--- src/rtl/seg_pkg.sv ---
// Shared types and constants for the multiplexed 7-segment scan controller.
package seg_pkg;

    typedef enum logic [0:0] {
        BLANK = 1'b0,
        SHOW  = 1'b1
    } slot_state_t;

    // All segments dark in the internal active-low representation.
    localparam logic [7:0] SEG_OFF = 8'hFF;

    // Active-low g..a patterns; element i is the glyph for hex digit i.
    localparam logic [15:0][7:0] SEG_LUT = {
        8'h8E, 8'h86, 8'hA1, 8'hC6, 8'h83, 8'h88, 8'h90, 8'h80,
        8'hF8, 8'h82, 8'h92, 8'h99, 8'hB0, 8'hA4, 8'hF9, 8'hC0
    };

endpackage

--- src/rtl/seg_hex_decode.sv ---
// Combinational hex nibble + decimal point to active-low segment pattern.
module seg_hex_decode
    import seg_pkg::*;
(
    input  logic [3:0] nibble,
    input  logic       dp,
    output logic [7:0] seg_n
);

    assign seg_n = {~dp, SEG_LUT[nibble][6:0]};

endmodule

--- src/rtl/seg_scan_ctrl.sv ---
// Multiplexed 7-segment scanner: dead-time blanking, PWM brightness, double-buffered load.
// Optional leading-zero blanking when SEG_SCAN_LZB_EN is defined.
module seg_scan_ctrl
    import seg_pkg::*;
#(
    parameter int DIGITS         = 8,
    parameter int DWELL_CYC      = 50000,
    parameter int BLANK_CYC      = 50,
    parameter int SEL_ACTIVE_LOW = 0,
    parameter int SEG_ACTIVE_LOW = 1
) (
    input  logic                  Clk,
    input  logic                  Reset,
    input  logic [4*DIGITS-1:0]   Disp_Data,
    input  logic [DIGITS-1:0]     Dp_In,
    input  logic [DIGITS-1:0]     Blank_In,
    input  logic [3:0]            Brightness,
    input  logic                  Load,
    output logic                  Load_Ack,
    output logic                  Frame_Start,
    output logic [DIGITS-1:0]     SEL,
    output logic [7:0]            SEG
);

    localparam int IDX_W    = (DIGITS > 1) ? $clog2(DIGITS) : 1;
    localparam int CNT_W    = $clog2(DWELL_CYC + 1);
    localparam int SHOW_CYC = DWELL_CYC - BLANK_CYC;

    localparam logic [DIGITS-1:0] SEL_IDLE = (SEL_ACTIVE_LOW != 0) ? {DIGITS{1'b1}} : {DIGITS{1'b0}};
    localparam logic [7:0]        SEG_IDLE = (SEG_ACTIVE_LOW != 0) ? SEG_OFF : ~SEG_OFF;

    slot_state_t          state_reg, state_next;
    logic [CNT_W-1:0]     cnt_reg, cnt_next;
    logic [IDX_W-1:0]     digit_reg, digit_next;
    logic [3:0]           pwm_reg, pwm_next;

    logic [4*DIGITS-1:0]  pend_data_reg, act_data_reg;
    logic [DIGITS-1:0]    pend_dp_reg, act_dp_reg;
    logic [DIGITS-1:0]    pend_blank_reg, act_blank_reg;
    logic                 pend_valid_reg, pend_valid_next;

    logic [DIGITS-1:0]    sel_reg, sel_next;
    logic [7:0]           seg_reg, seg_next;
    logic                 frame_start_reg, load_ack_reg;

    logic                 blank_end, slot_end, frame_wrap;
    logic [DIGITS-1:0]    dark_vec;
    logic [DIGITS-1:0]    sel_on;
    logic [3:0]           cur_nibble;
    logic                 cur_dp, cur_dark, lit;
    logic [7:0]           glyph_n, seg_low;

    assign blank_end  = (state_reg == BLANK) && (cnt_reg == CNT_W'(BLANK_CYC - 1));
    assign slot_end   = (state_reg == SHOW)  && (cnt_reg == CNT_W'(SHOW_CYC - 1));
    assign frame_wrap = slot_end && (digit_reg == IDX_W'(DIGITS - 1));

    always_comb begin
        state_next = state_reg;
        cnt_next   = cnt_reg + 1'b1;
        digit_next = digit_reg;
        pwm_next   = 4'h0;
        if (state_reg == BLANK) begin
            if (blank_end) begin
                state_next = SHOW;
                cnt_next   = '0;
            end
        end else begin
            pwm_next = pwm_reg + 4'h1;
            if (slot_end) begin
                state_next = BLANK;
                cnt_next   = '0;
                digit_next = frame_wrap ? '0 : digit_reg + 1'b1;
            end
        end
    end

    // A Load coinciding with the frame wrap re-arms pending after the old contents move out.
    assign pend_valid_next = Load ? 1'b1 : (frame_wrap ? 1'b0 : pend_valid_reg);

`ifdef SEG_SCAN_LZB_EN
    logic [DIGITS-1:0] dig_zero;
    logic              lead_run;

    for (genvar gi = 0; gi < DIGITS; gi++) begin : g_zero
        assign dig_zero[gi] = (act_data_reg[4*gi +: 4] == 4'h0) && !act_dp_reg[gi];
    end

    // Walk from the most significant digit down; digit 0 always shows.
    always_comb begin
        lead_run = 1'b1;
        dark_vec = act_blank_reg;
        for (int k = DIGITS - 1; k > 0; k--) begin
            lead_run    = lead_run & dig_zero[k];
            dark_vec[k] = act_blank_reg[k] | lead_run;
        end
    end
`else
    assign dark_vec = act_blank_reg;
`endif

    always_comb begin
        cur_nibble = 4'h0;
        cur_dp     = 1'b0;
        cur_dark   = 1'b1;
        sel_on     = '0;
        for (int k = 0; k < DIGITS; k++) begin
            if (digit_reg == IDX_W'(k)) begin
                cur_nibble = act_data_reg[4*k +: 4];
                cur_dp     = act_dp_reg[k];
                cur_dark   = dark_vec[k];
                sel_on[k]  = (state_reg == SHOW);
            end
        end
    end

    seg_hex_decode u_decode (
        .nibble (cur_nibble),
        .dp     (cur_dp),
        .seg_n  (glyph_n)
    );

    assign lit      = (state_reg == SHOW) && !cur_dark && (pwm_reg <= Brightness);
    assign seg_low  = lit ? glyph_n : SEG_OFF;
    assign seg_next = (SEG_ACTIVE_LOW != 0) ? seg_low : ~seg_low;
    assign sel_next = (SEL_ACTIVE_LOW != 0) ? ~sel_on : sel_on;

    always_ff @(posedge Clk) begin
        if (Reset) begin
            state_reg       <= BLANK;
            cnt_reg         <= '0;
            digit_reg       <= '0;
            pwm_reg         <= 4'h0;
            pend_data_reg   <= '0;
            pend_dp_reg     <= '0;
            pend_blank_reg  <= '1;
            pend_valid_reg  <= 1'b0;
            act_data_reg    <= '0;
            act_dp_reg      <= '0;
            act_blank_reg   <= '1;
            sel_reg         <= SEL_IDLE;
            seg_reg         <= SEG_IDLE;
            frame_start_reg <= 1'b0;
            load_ack_reg    <= 1'b0;
        end else begin
            state_reg       <= state_next;
            cnt_reg         <= cnt_next;
            digit_reg       <= digit_next;
            pwm_reg         <= pwm_next;
            pend_valid_reg  <= pend_valid_next;
            if (Load) begin
                pend_data_reg  <= Disp_Data;
                pend_dp_reg    <= Dp_In;
                pend_blank_reg <= Blank_In;
            end
            if (frame_wrap && pend_valid_reg) begin
                act_data_reg  <= pend_data_reg;
                act_dp_reg    <= pend_dp_reg;
                act_blank_reg <= pend_blank_reg;
            end
            sel_reg         <= sel_next;
            seg_reg         <= seg_next;
            frame_start_reg <= (state_reg == BLANK) && (cnt_reg == '0) && (digit_reg == '0);
            load_ack_reg    <= Load;
        end
    end

    assign SEL         = sel_reg;
    assign SEG         = seg_reg;
    assign Frame_Start = frame_start_reg;
    assign Load_Ack    = load_ack_reg;

endmodule
--- config.mk ---
export PLATFORM = ihp-sg13g2
export DESIGN_NAME = seg_scan_ctrl
export DESIGN_NICKNAME = d
export VERILOG_FILES = /design/src/rtl/seg_pkg.sv /design/src/rtl/seg_hex_decode.sv /design/src/rtl/seg_scan_ctrl.sv
export SDC_FILE = /design/constraint.sdc
export NUM_CORES = 1
export LEC_CHECK = 0
export BUFFER_PORTS_ARGS = -buffer_cell sg13g2_buf_1
export CAP_MARGIN = 20
export CORE_MARGIN = 18
export CORE_UTILIZATION = 40
export CTS_CLUSTER_SIZE = 8
export DETAILED_ROUTE_END_ITERATION = 6
export PLACE_DENSITY = 0.59
export REMOVE_ABC_BUFFERS = 1
export SYNTH_ARGS = -nofsm -noshare
export SYNTH_HDL_FRONTEND = slang
export SYNTH_HIERARCHICAL = 1
export SYNTH_SLANG_ARGS = --single-unit
--- constraint.sdc ---
create_clock -name Clk -period 3.3 [get_ports Clk]
set_clock_uncertainty 0.15 [all_clocks]
set_input_delay 0.495 -clock Clk [delete_from_list [all_inputs] [get_ports Clk]]
set_output_delay 0.495 -clock Clk [all_outputs]
set_load 0.1 [all_outputs]
==> results of run 1 <==
cell usage after synthesis, types with 8 or more instances:
| master | n | area [µm²] |
|---|---|---|
| buf_4 | 11 | 160 |
| buf_2 | 14 | 127 |
| mux2_1 | 23 | 417 |
| or2_1 | 19 | 172 |
| inv_1 | 10 | 54.4 |
| a21oi_1 | 89 | 807 |
| a22oi_1 | 9 | 97.6 |
| xor2_1 | 8 | 116 |
| nor2_1 | 42 | 305 |
| nand4_1 | 46 | 501 |
| nand2_1 | 61 | 443 |
| dfrbpq_1 | 139 | 6810 |
| nor2b_1 | 13 | 118 |
| nor3_1 | 12 | 109 |
| nand2b_1 | 59 | 535 |
| nand3_1 | 34 | 308 |
| o21ai_1 | 53 | 481 |
| buf_8 | 13 | 307 |
| buf_1 | 36 | 261 |
per-stage QoR:
stage	cell area, µm²	instances	hold slack [ps]
after floorplan	13000	803	122
after global placement	14100	956	144
after detailed placement	14100	956	147
after CTS	15600	1016	123
after global routing	15600	1016	114
final	15600	1016	147
area by class of cell:
class / instances / area (µm²)
clock buffers: 49 / 1500
inverters: 10 / 54.4
flip-flops and latches: 139 / 6810
clock inverters: 11 / 59.9
tie cells: 139 / 1010
multi-input cells: 515 / 5090
fillers: 1893 / 16100
repair buffers: 153 / 1110
how the worst max path moves through the flow:
stage / startpoint / to / slack (ps)
6_report: digit_reg[1] / SEG[1] / 1220
5_1_grt: digit_reg[1] / SEG[1] / 1000
4_1_cts: digit_reg[1] / SEG[1] / 1220
3_5_place_dp: digit_reg[1] / SEG[1] / 1230
3_3_place_gp: digit_reg[1] / SEG[1] / 1270
2_1_floorplan: digit_reg[1] / act_blank_reg[0] / 230
layer usage:
layer | up-vias | part of all wire, %
Metal1 | 3090 | -
Metal2 | 2458 | 53
Metal5 | - | 0.054
Metal3 | 39 | 46
Metal4 | 4 | 0.94
where the power goes:
| group | switching, mW | internal, mW |
|---|---|---|
| Combinational | 0.0840 | 0.0442 |
| Sequential | 0.0141 | 2.29 |
| Clock | 0.611 | 1.45 |
| Total | 0.709 | 3.78 |
layout by cell type (no fill, tap or decap), types with 4 or more instances in the layout:
| master | count |
|---|---|
| nand3_1 | 34 |
| or2_1 | 19 |
| nor2b_1 | 13 |
| nand4_1 | 46 |
| or3_1 | 5 |
| a221oi_1 | 5 |
| tiehi | 139 |
| nor3_1 | 12 |
| inv_1 | 21 |
| o21ai_1 | 53 |
| and2_1 | 4 |
| dfrbpq_1 | 139 |
| buf_16 | 16 |
| a21oi_1 | 89 |
| mux2_1 | 23 |
| xor2_1 | 8 |
| a22oi_1 | 9 |
| xnor2_1 | 6 |
| buf_1 | 153 |
| a21o_1 | 5 |
| nor2_1 | 42 |
| buf_8 | 33 |
| nand2_1 | 61 |
| nand2b_1 | 59 |
logic make-up (layout without fill, tap and decap cells):
kind of cell / after synthesis / count (layout) / synth area share (%)
compound gates: 161 / 161 / 11.9
flops: 139 / 139 / 53.1
xor+xnor: 14 / 14 / 1.59
simple gates: 315 / 315 / 22.4
mux: 25 / 25 / 3.85
buf+inv: 84 / 223 / 7.09
other cells: 1 / 139 / 0.0566
critical path, cell delays in order, from the launching register on:
cell and delay (ps):
dfrbpq_1 230, buf_1 180, buf_1 160, buf_1 170, nor2_1 60, a22oi_1 90
a21o_1 130, o21ai_1 110, buf_1 170, nor2_1 180, nor2b_2 60, nand3b_1 100
nor2_1 70, nand3_1 80
==> metrics, run 1 <==
kind of critical path=register to register; starting density of the core=around two fifths; Die H=roughly 220 µm; #FFs+latches synth=between 100 and 150; Worst VDD drop=~4.5 mV; failing checks=fanout limit; cts hold-fix bufs=0; Metal3 usage in global routing=between 10 and 15%; Post-Route Setup TNS=0 ps; worst reg2reg path startpoint=digit_reg[1]; Congestion Overflow GR=0; Mapped Avg Cell Area=around 17 µm²; DR WL Metal3=10200 µm; RSZ-0062 raised after global routing=no; share of post-route cells with drive strength above 1=around 5.7%; Metal2 usage=roughly 16%; worst slew pin tran=about 440 ps; Syn Std Cell Area=~13000 µm²; Vias/cell=about 5.5; startpoint types=register; grt peak-use layer=Metal2; R2R cell count=13; FP Rows=47; clk sinks=139; first-pass GRT wire length=between 30000 and 40000 µm; Worst Slack Setup Final=between 1000 and 1500 ps; WL per Instance=between 20 and 25 µm; number of global-route vias before repair=5919; gr usage total=6.55%; routability cong.=roughly 0.50; tap cells=0; final count of hold timing violations=0; Relative slew margins=82.3%; ANT nets after route=0; later-pin clock latency in the skew report=370 ps; Area Growth Syn to Fin=22.0%; drt first pass iters=4; die width=approximately 220 µm; routed vias=between 5000 and 6000; hold depth=3; CP required=about 3400 ps; hold path start=Dp_In[2]; Metal4 Routed Length=between 200 and 250 µm; Setup WS pre-CTS=1230 ps; iteration-0 DRC count of the detailed router=167; Fmax=a little under 500 MHz; CTS max path bufs=3; CTS buffer count=49; Min-Delay Path Class=primary input to register; postcts setup bufs=0; nets=1062; initial antenna violation count=0; r2r endpoint=SEG[1]; Hold Path Sink=pend_dp_reg[2]; Port Buffers=roughly 70; WL Metal2=about 12000 µm; TritonCTS clock tree=done; min Tclk post-route=2080 ps; Max FO, Critical Path=8; # diodes=0; synth unique cells=35; area of the die=46200 µm²; crit end category=register; Finished Core Util=49.3%; Primary FF master, synth=dfrbpq_1; Post-CTS Resized=0; CTS root buf=buf_8; reg2reg setup slack=about 1200 ps; core area=~32000 µm²; total power=4.49 mW; Leakage=1070 nW; Yosys warnings=4; status=finished, violations left; max cap viols=0; post-synthesis sequential area ratio=between 50% and 60%; WP data arrival=between 2000 and 2500 ps; routing usage on Metal4=0%; Final period util=between 60% and 70%; I/O pins=between 70 and 80; Setup Viol. Count Final=0; pins over their fanout limit=1; Max Slew Vio Count=0; Worst-path clk slew=approximately 30 ps; largest net degree at the start of global routing=17; placed wire-length estimate=around 17000 µm; DR DRC count=0; WL final=~22000 µm; PwrDens=roughly 290 nW/µm²; htree depth=5; post-synthesis cell count=around 740
Power figures use the tool's default switching activity.
==> run 2, diff against run 1 <==
Settings changed: PLACE_DENSITY 0.59 to 0.61.
Clock period 3.3 ns to 1.85 ns, I/O delays scaled along.
==> metrics, run 2 (synthesized netlist as in run 1, its figures left out) <==
RSZ-0062 raised after global routing=no; final count of hold timing violations=0; Final period util=between 90 and 100%; commonest non-fill, non-tap cell in the layout=buf_1; crit end category=register; routability cong.=around 0.47; crit path from=digit_reg[1]; number of global-route vias before repair=6301; Worst VDD drop=roughly 9.7 mV; DR DRC count=0; startpoint types=register; nets=roughly 1100; Fmax=roughly 590 MHz; Worst Slack Setup Final=~150 ps; worst-path cell chain=buf_1 -> nor2b_1 -> a221oi_1 -> a21o_1 -> o21ai_1 -> buf_2 -> nor3_2 -> a21oi_1 -> a221oi_1 -> nor2_1 -> nand3_1; I/O pins=73; Max FO, Critical Path=7; worst setup path end=SEG[3]; min Tclk post-route=1700 ps; initial antenna violation count=0; Port Buffers=slightly above 70; reg2reg setup slack=roughly 150 ps; WL per Instance=22.0 µm; pins over their fanout limit=1; Min-Delay Path Class=primary input to register; drt first pass iters=4; WP data arrival=1800 ps; CTS buffer count=49; CTS root buf=buf_8; r2r endpoint=SEG[3]; total power=8.10 mW; # diodes=0; clk sinks=around 140; status=finished, violations left; htree depth=5; hold slack=123 ps; Vias/cell=about 5.4; Slowest-stage cell, CP=dfrbpq_1; core area=approximately 32000 µm²; largest net degree at the start of global routing=17; gr usage total=7.21%; TritonCTS clock tree=done; commonest non-fill, non-tap cells in the layout=buf_1, dfrbpq_1, tiehi; iteration-0 DRC count of the detailed router=around 260; share of post-route cells with drive strength above 1=6.81%; CP dominant cell by count=a221oi_1; CP required=~1900 ps; area of the die=46200 µm²; placed wire-length estimate=roughly 18000 µm; tap cells=0; Setup Viol. Count Final=0; starting density of the core=approximately two fifths; failing checks=fanout limit; Die H=roughly 220 µm; Congestion Overflow GR=0; later-pin clock latency in the skew report=370 ps; WL final=around 24000 µm; routed vias=5820; Area Growth Syn to Fin=30.1%; worst slew pin tran=approximately 430 ps; peak per-stage delay on the critical path=around 200 ps; Worst-path clk slew=~30 ps; Relative slew margins=around 83%; Setup WS pre-CTS=about 140 ps; PwrDens=just under 500 nW/µm²; max cap viols=0; FP Rows=47; ANT nets after route=0; die width=215 µm; worst reg2reg path startpoint=digit_reg[1]; Leakage=a little over 1000 nW; CTS max path bufs=3; kind of critical path=register to register; Finished Core Util=52.6%; first-pass GRT wire length=38800 µm; Max Slew Vio Count=0; R2R cell count=11
run 2: changes by cell type in the layout (fill, tap and decap cells not counted):
| cell | change |
|---|---|
| dlygate4sd3_1 | +48 |
| buf_2 | +10 |
| buf_1 | +8 |
| buf_8 | +4 |
| buf_4 | +1 |
| or3_1 | -1 |
| or3_2 | +1 |
run 2: what timing repair did:
item,4_1_cts,5_1_grt
endpoints found under the setup margin,0,2
hold buffers,48,0
endpoints found under the hold margin,48,0
gates resized for setup,0,2
setup buffers,0,0
run 2: final cells by class:
class / count / area [µm²]
repair buffers: 224 / 2150
tie cells: 139 / 1010
multi-input cells: 515 / 5090
clock inverters: 11 / 59.9
flip-flops and latches: 139 / 6810
fillers: 1798 / 15000
clock buffers: 49 / 1500
inverters: 10 / 54.4
run 2: worst max-delay path: cells and delay by family (launching register included):
family,cells,cell delay [ps]
compound gates,5,520
buf+inv,2,340
flops,1,200
simple gates,4,390
run 2: metal layers:
layer   up-vias  global-route usage (%)  routed length [µm]
Metal2     2532                    17.8               13100
Metal4        2                   0.240                 415
Metal1     3230                       -                   -
Metal5        -                       0                   3
Metal3       56                    11.5               10400
run 2: worst min path at each step:
stage / startpoint / cells past startpoint / slack, ps / endpoint
after detailed placement: act_data_reg[30] / 2 / 150 / act_data_reg[30]
final: Load / 3 / 120 / pend_data_reg[17]
after global placement: act_data_reg[20] / 2 / 140 / act_data_reg[20]
after global routing: Load / 3 / 120 / pend_data_reg[17]
after CTS: Load / 3 / 110 / pend_data_reg[17]
after floorplan: act_data_reg[7] / 2 / 120 / act_data_reg[7]
run 2: where the power goes:
part	internal, mW	switching (mW)
Sequential	4.08	0.0251
Clock	2.58	1.10
Combinational	0.144	0.161
Total	6.81	1.29
run 2: per-stage QoR:
stage	instance area, µm²	std cells	TNS, ps
3_3_place_gp	14300	979	0
4_1_cts	16700	1087	0
5_1_grt	16700	1087	0
6_report	16700	1087	0
2_1_floorplan	13000	803	-47240
3_5_place_dp	14300	979	0
==> run 3, diff against run 2 <==
Settings changed: RECOVER_POWER set to 25.
==> metrics, run 3 (synthesized netlist as in run 1, its figures left out) <==
pins over their fanout limit=1; FF+latch area=roughly 6800 µm²; WL per Instance=22.0 µm; RSZ-0062 raised after global routing=no; peak per-stage delay on the critical path=200 ps; Setup Viol. Count Final=0; Worst-path clk slew=30 ps; max cap viols=0; routability cong.=0.475; CP required=between 1500 and 2000 ps; # diodes=0; commonest non-fill, non-tap cell in the layout=buf_1; worst-path cell chain=buf_1 -> nor2b_1 -> a221oi_1 -> a21o_1 -> o21ai_1 -> buf_2 -> nor3_2 -> a21oi_1 -> a221oi_1 -> nor2_1 -> nand3_1; drt first pass iters=4; later-pin clock latency in the skew report=about 370 ps; starting density of the core=about two fifths; FP Rows=47; core area=31700 µm²; tap cells=0; post-route design area=roughly 17000 µm²; Relative slew margins=between 80% and 90%; die width=~220 µm; Max Slew Vio Count=0; area of the multi-input gates=about 5100 µm²; CTS max path bufs=3; Port Buffers=72; Leakage=1040 nW; area of the die=roughly 46000 µm²; gr usage total=7.21%; first-pass GRT wire length=around 39000 µm; CTS buffer count=49; Final period util=slightly above 90%; kind of critical path=register to register; worst slew pin tran=435 ps; min Tclk post-route=1700 ps; htree depth=5; CP dominant cell by count=a221oi_1; CTS root buf=buf_8; crit end category=register; Area Growth Syn to Fin=30.0%; PwrDens=approximately 490 nW/µm²; routed vias=between 5000 and 6000; initial antenna violation count=0; Fmax=587 MHz; DR DRC count=0; Crit path max-delay family=compound AO/OA/AOI/OAI gates; fillcell total=~1800; postcts setup bufs=0; placed inst area=about 14000 µm²; status=finished, violations left; I/O pins=73; number of global-route vias before repair=roughly 6300; ANT nets after route=0; final count of hold timing violations=0; placed wire-length estimate=~18000 µm; nets=1133; Worst VDD drop=9.70 mV; startpoint types=register; largest net degree at the start of global routing=17; failing checks=fanout limit; Max FO, Critical Path=7; TritonCTS clock tree=done; Die H=around 220 µm; share of post-route cells with drive strength above 1=under 10%; iteration-0 DRC count of the detailed router=approximately 250; commonest non-fill, non-tap cells in the layout=buf_1, dfrbpq_1, tiehi; crit path buf inv count=2; WL final=roughly 24000 µm; clk sinks=139; Congestion Overflow GR=0; Post-Route Setup TNS=0 ps; Vias/cell=5.35; Slowest-stage cell, CP=dfrbpq_1; WP data arrival=between 1500 and 2000 ps; Min-Delay Path Class=primary input to register
-- run 3: repair_timing --
item | CTS | global route
endpoints found under the hold margin | 48 | 0
resized for setup | 0 | 2
hold buffers | 48 | 0
setup endpoints to repair | 0 | 2
-- run 3: worst paths after layout --
| path | startpoint | to | slack [ps] | cells past startpoint |
|---|---|---|---|---|
| hold / removal | Load | pend_data_reg[17] | 100 | 3 |
| setup / recovery | digit_reg[1] | SEG[3] | 150 | 11 |
| hold reg to reg | act_data_reg[30] | act_data_reg[30] | 150 | 2 |
| setup reg to reg | digit_reg[1] | SEG[3] | 150 | 11 |
-- run 3: per-layer routing --
metal	wire [µm]	GRT usage [%]
Metal2	13100	17.8
Metal5	3	0
Metal3	10400	11.5
Metal4	402	0.240
-- run 3: worst min-delay path, delay by kind of cell --
family | cells | cell delay (ps)
AO/OA/AOI/OAI | 1 | 50
buffers and inverters | 1 | 140
AND/OR/NAND/NOR | 1 | 110
-- run 3: area by class of cell --
| class | count | share of cell area (%) |
|---|---|---|
| timing repair buffer | 224 | 12.8 |
| sequential | 139 | 40.9 |
| inverter | 10 | 0.327 |
| multi-input combinational | 515 | 30.6 |
| clock buffer | 49 | 9.03 |
| clock inverter | 11 | 0.359 |
| tie | 139 | 6.05 |
-- run 3: power breakdown --
group / internal (mW) / switching (mW)
combinational: 0.142 / 0.161
sequential: 4.08 / 0.0251
clock: 2.58 / 1.10
-- run 3: per-stage QoR --
stage / total power [mW] / std cells / hold slack [ps] / worst slack [ps] / util (%)
floorplan: 4.25 / 803 / 122 / -1220 / -
global placement: 4.38 / 979 / 143 / 147 / 45.2
detailed placement: 4.38 / 979 / 145 / 143 / 45.2
CTS: 8.15 / 1087 / 113 / 97.7 / 52.6
global route: 8.35 / 1087 / 94.9 / 5.40 / 52.5
finish: 8.09 / 1087 / 97.9 / 145 / 52.5
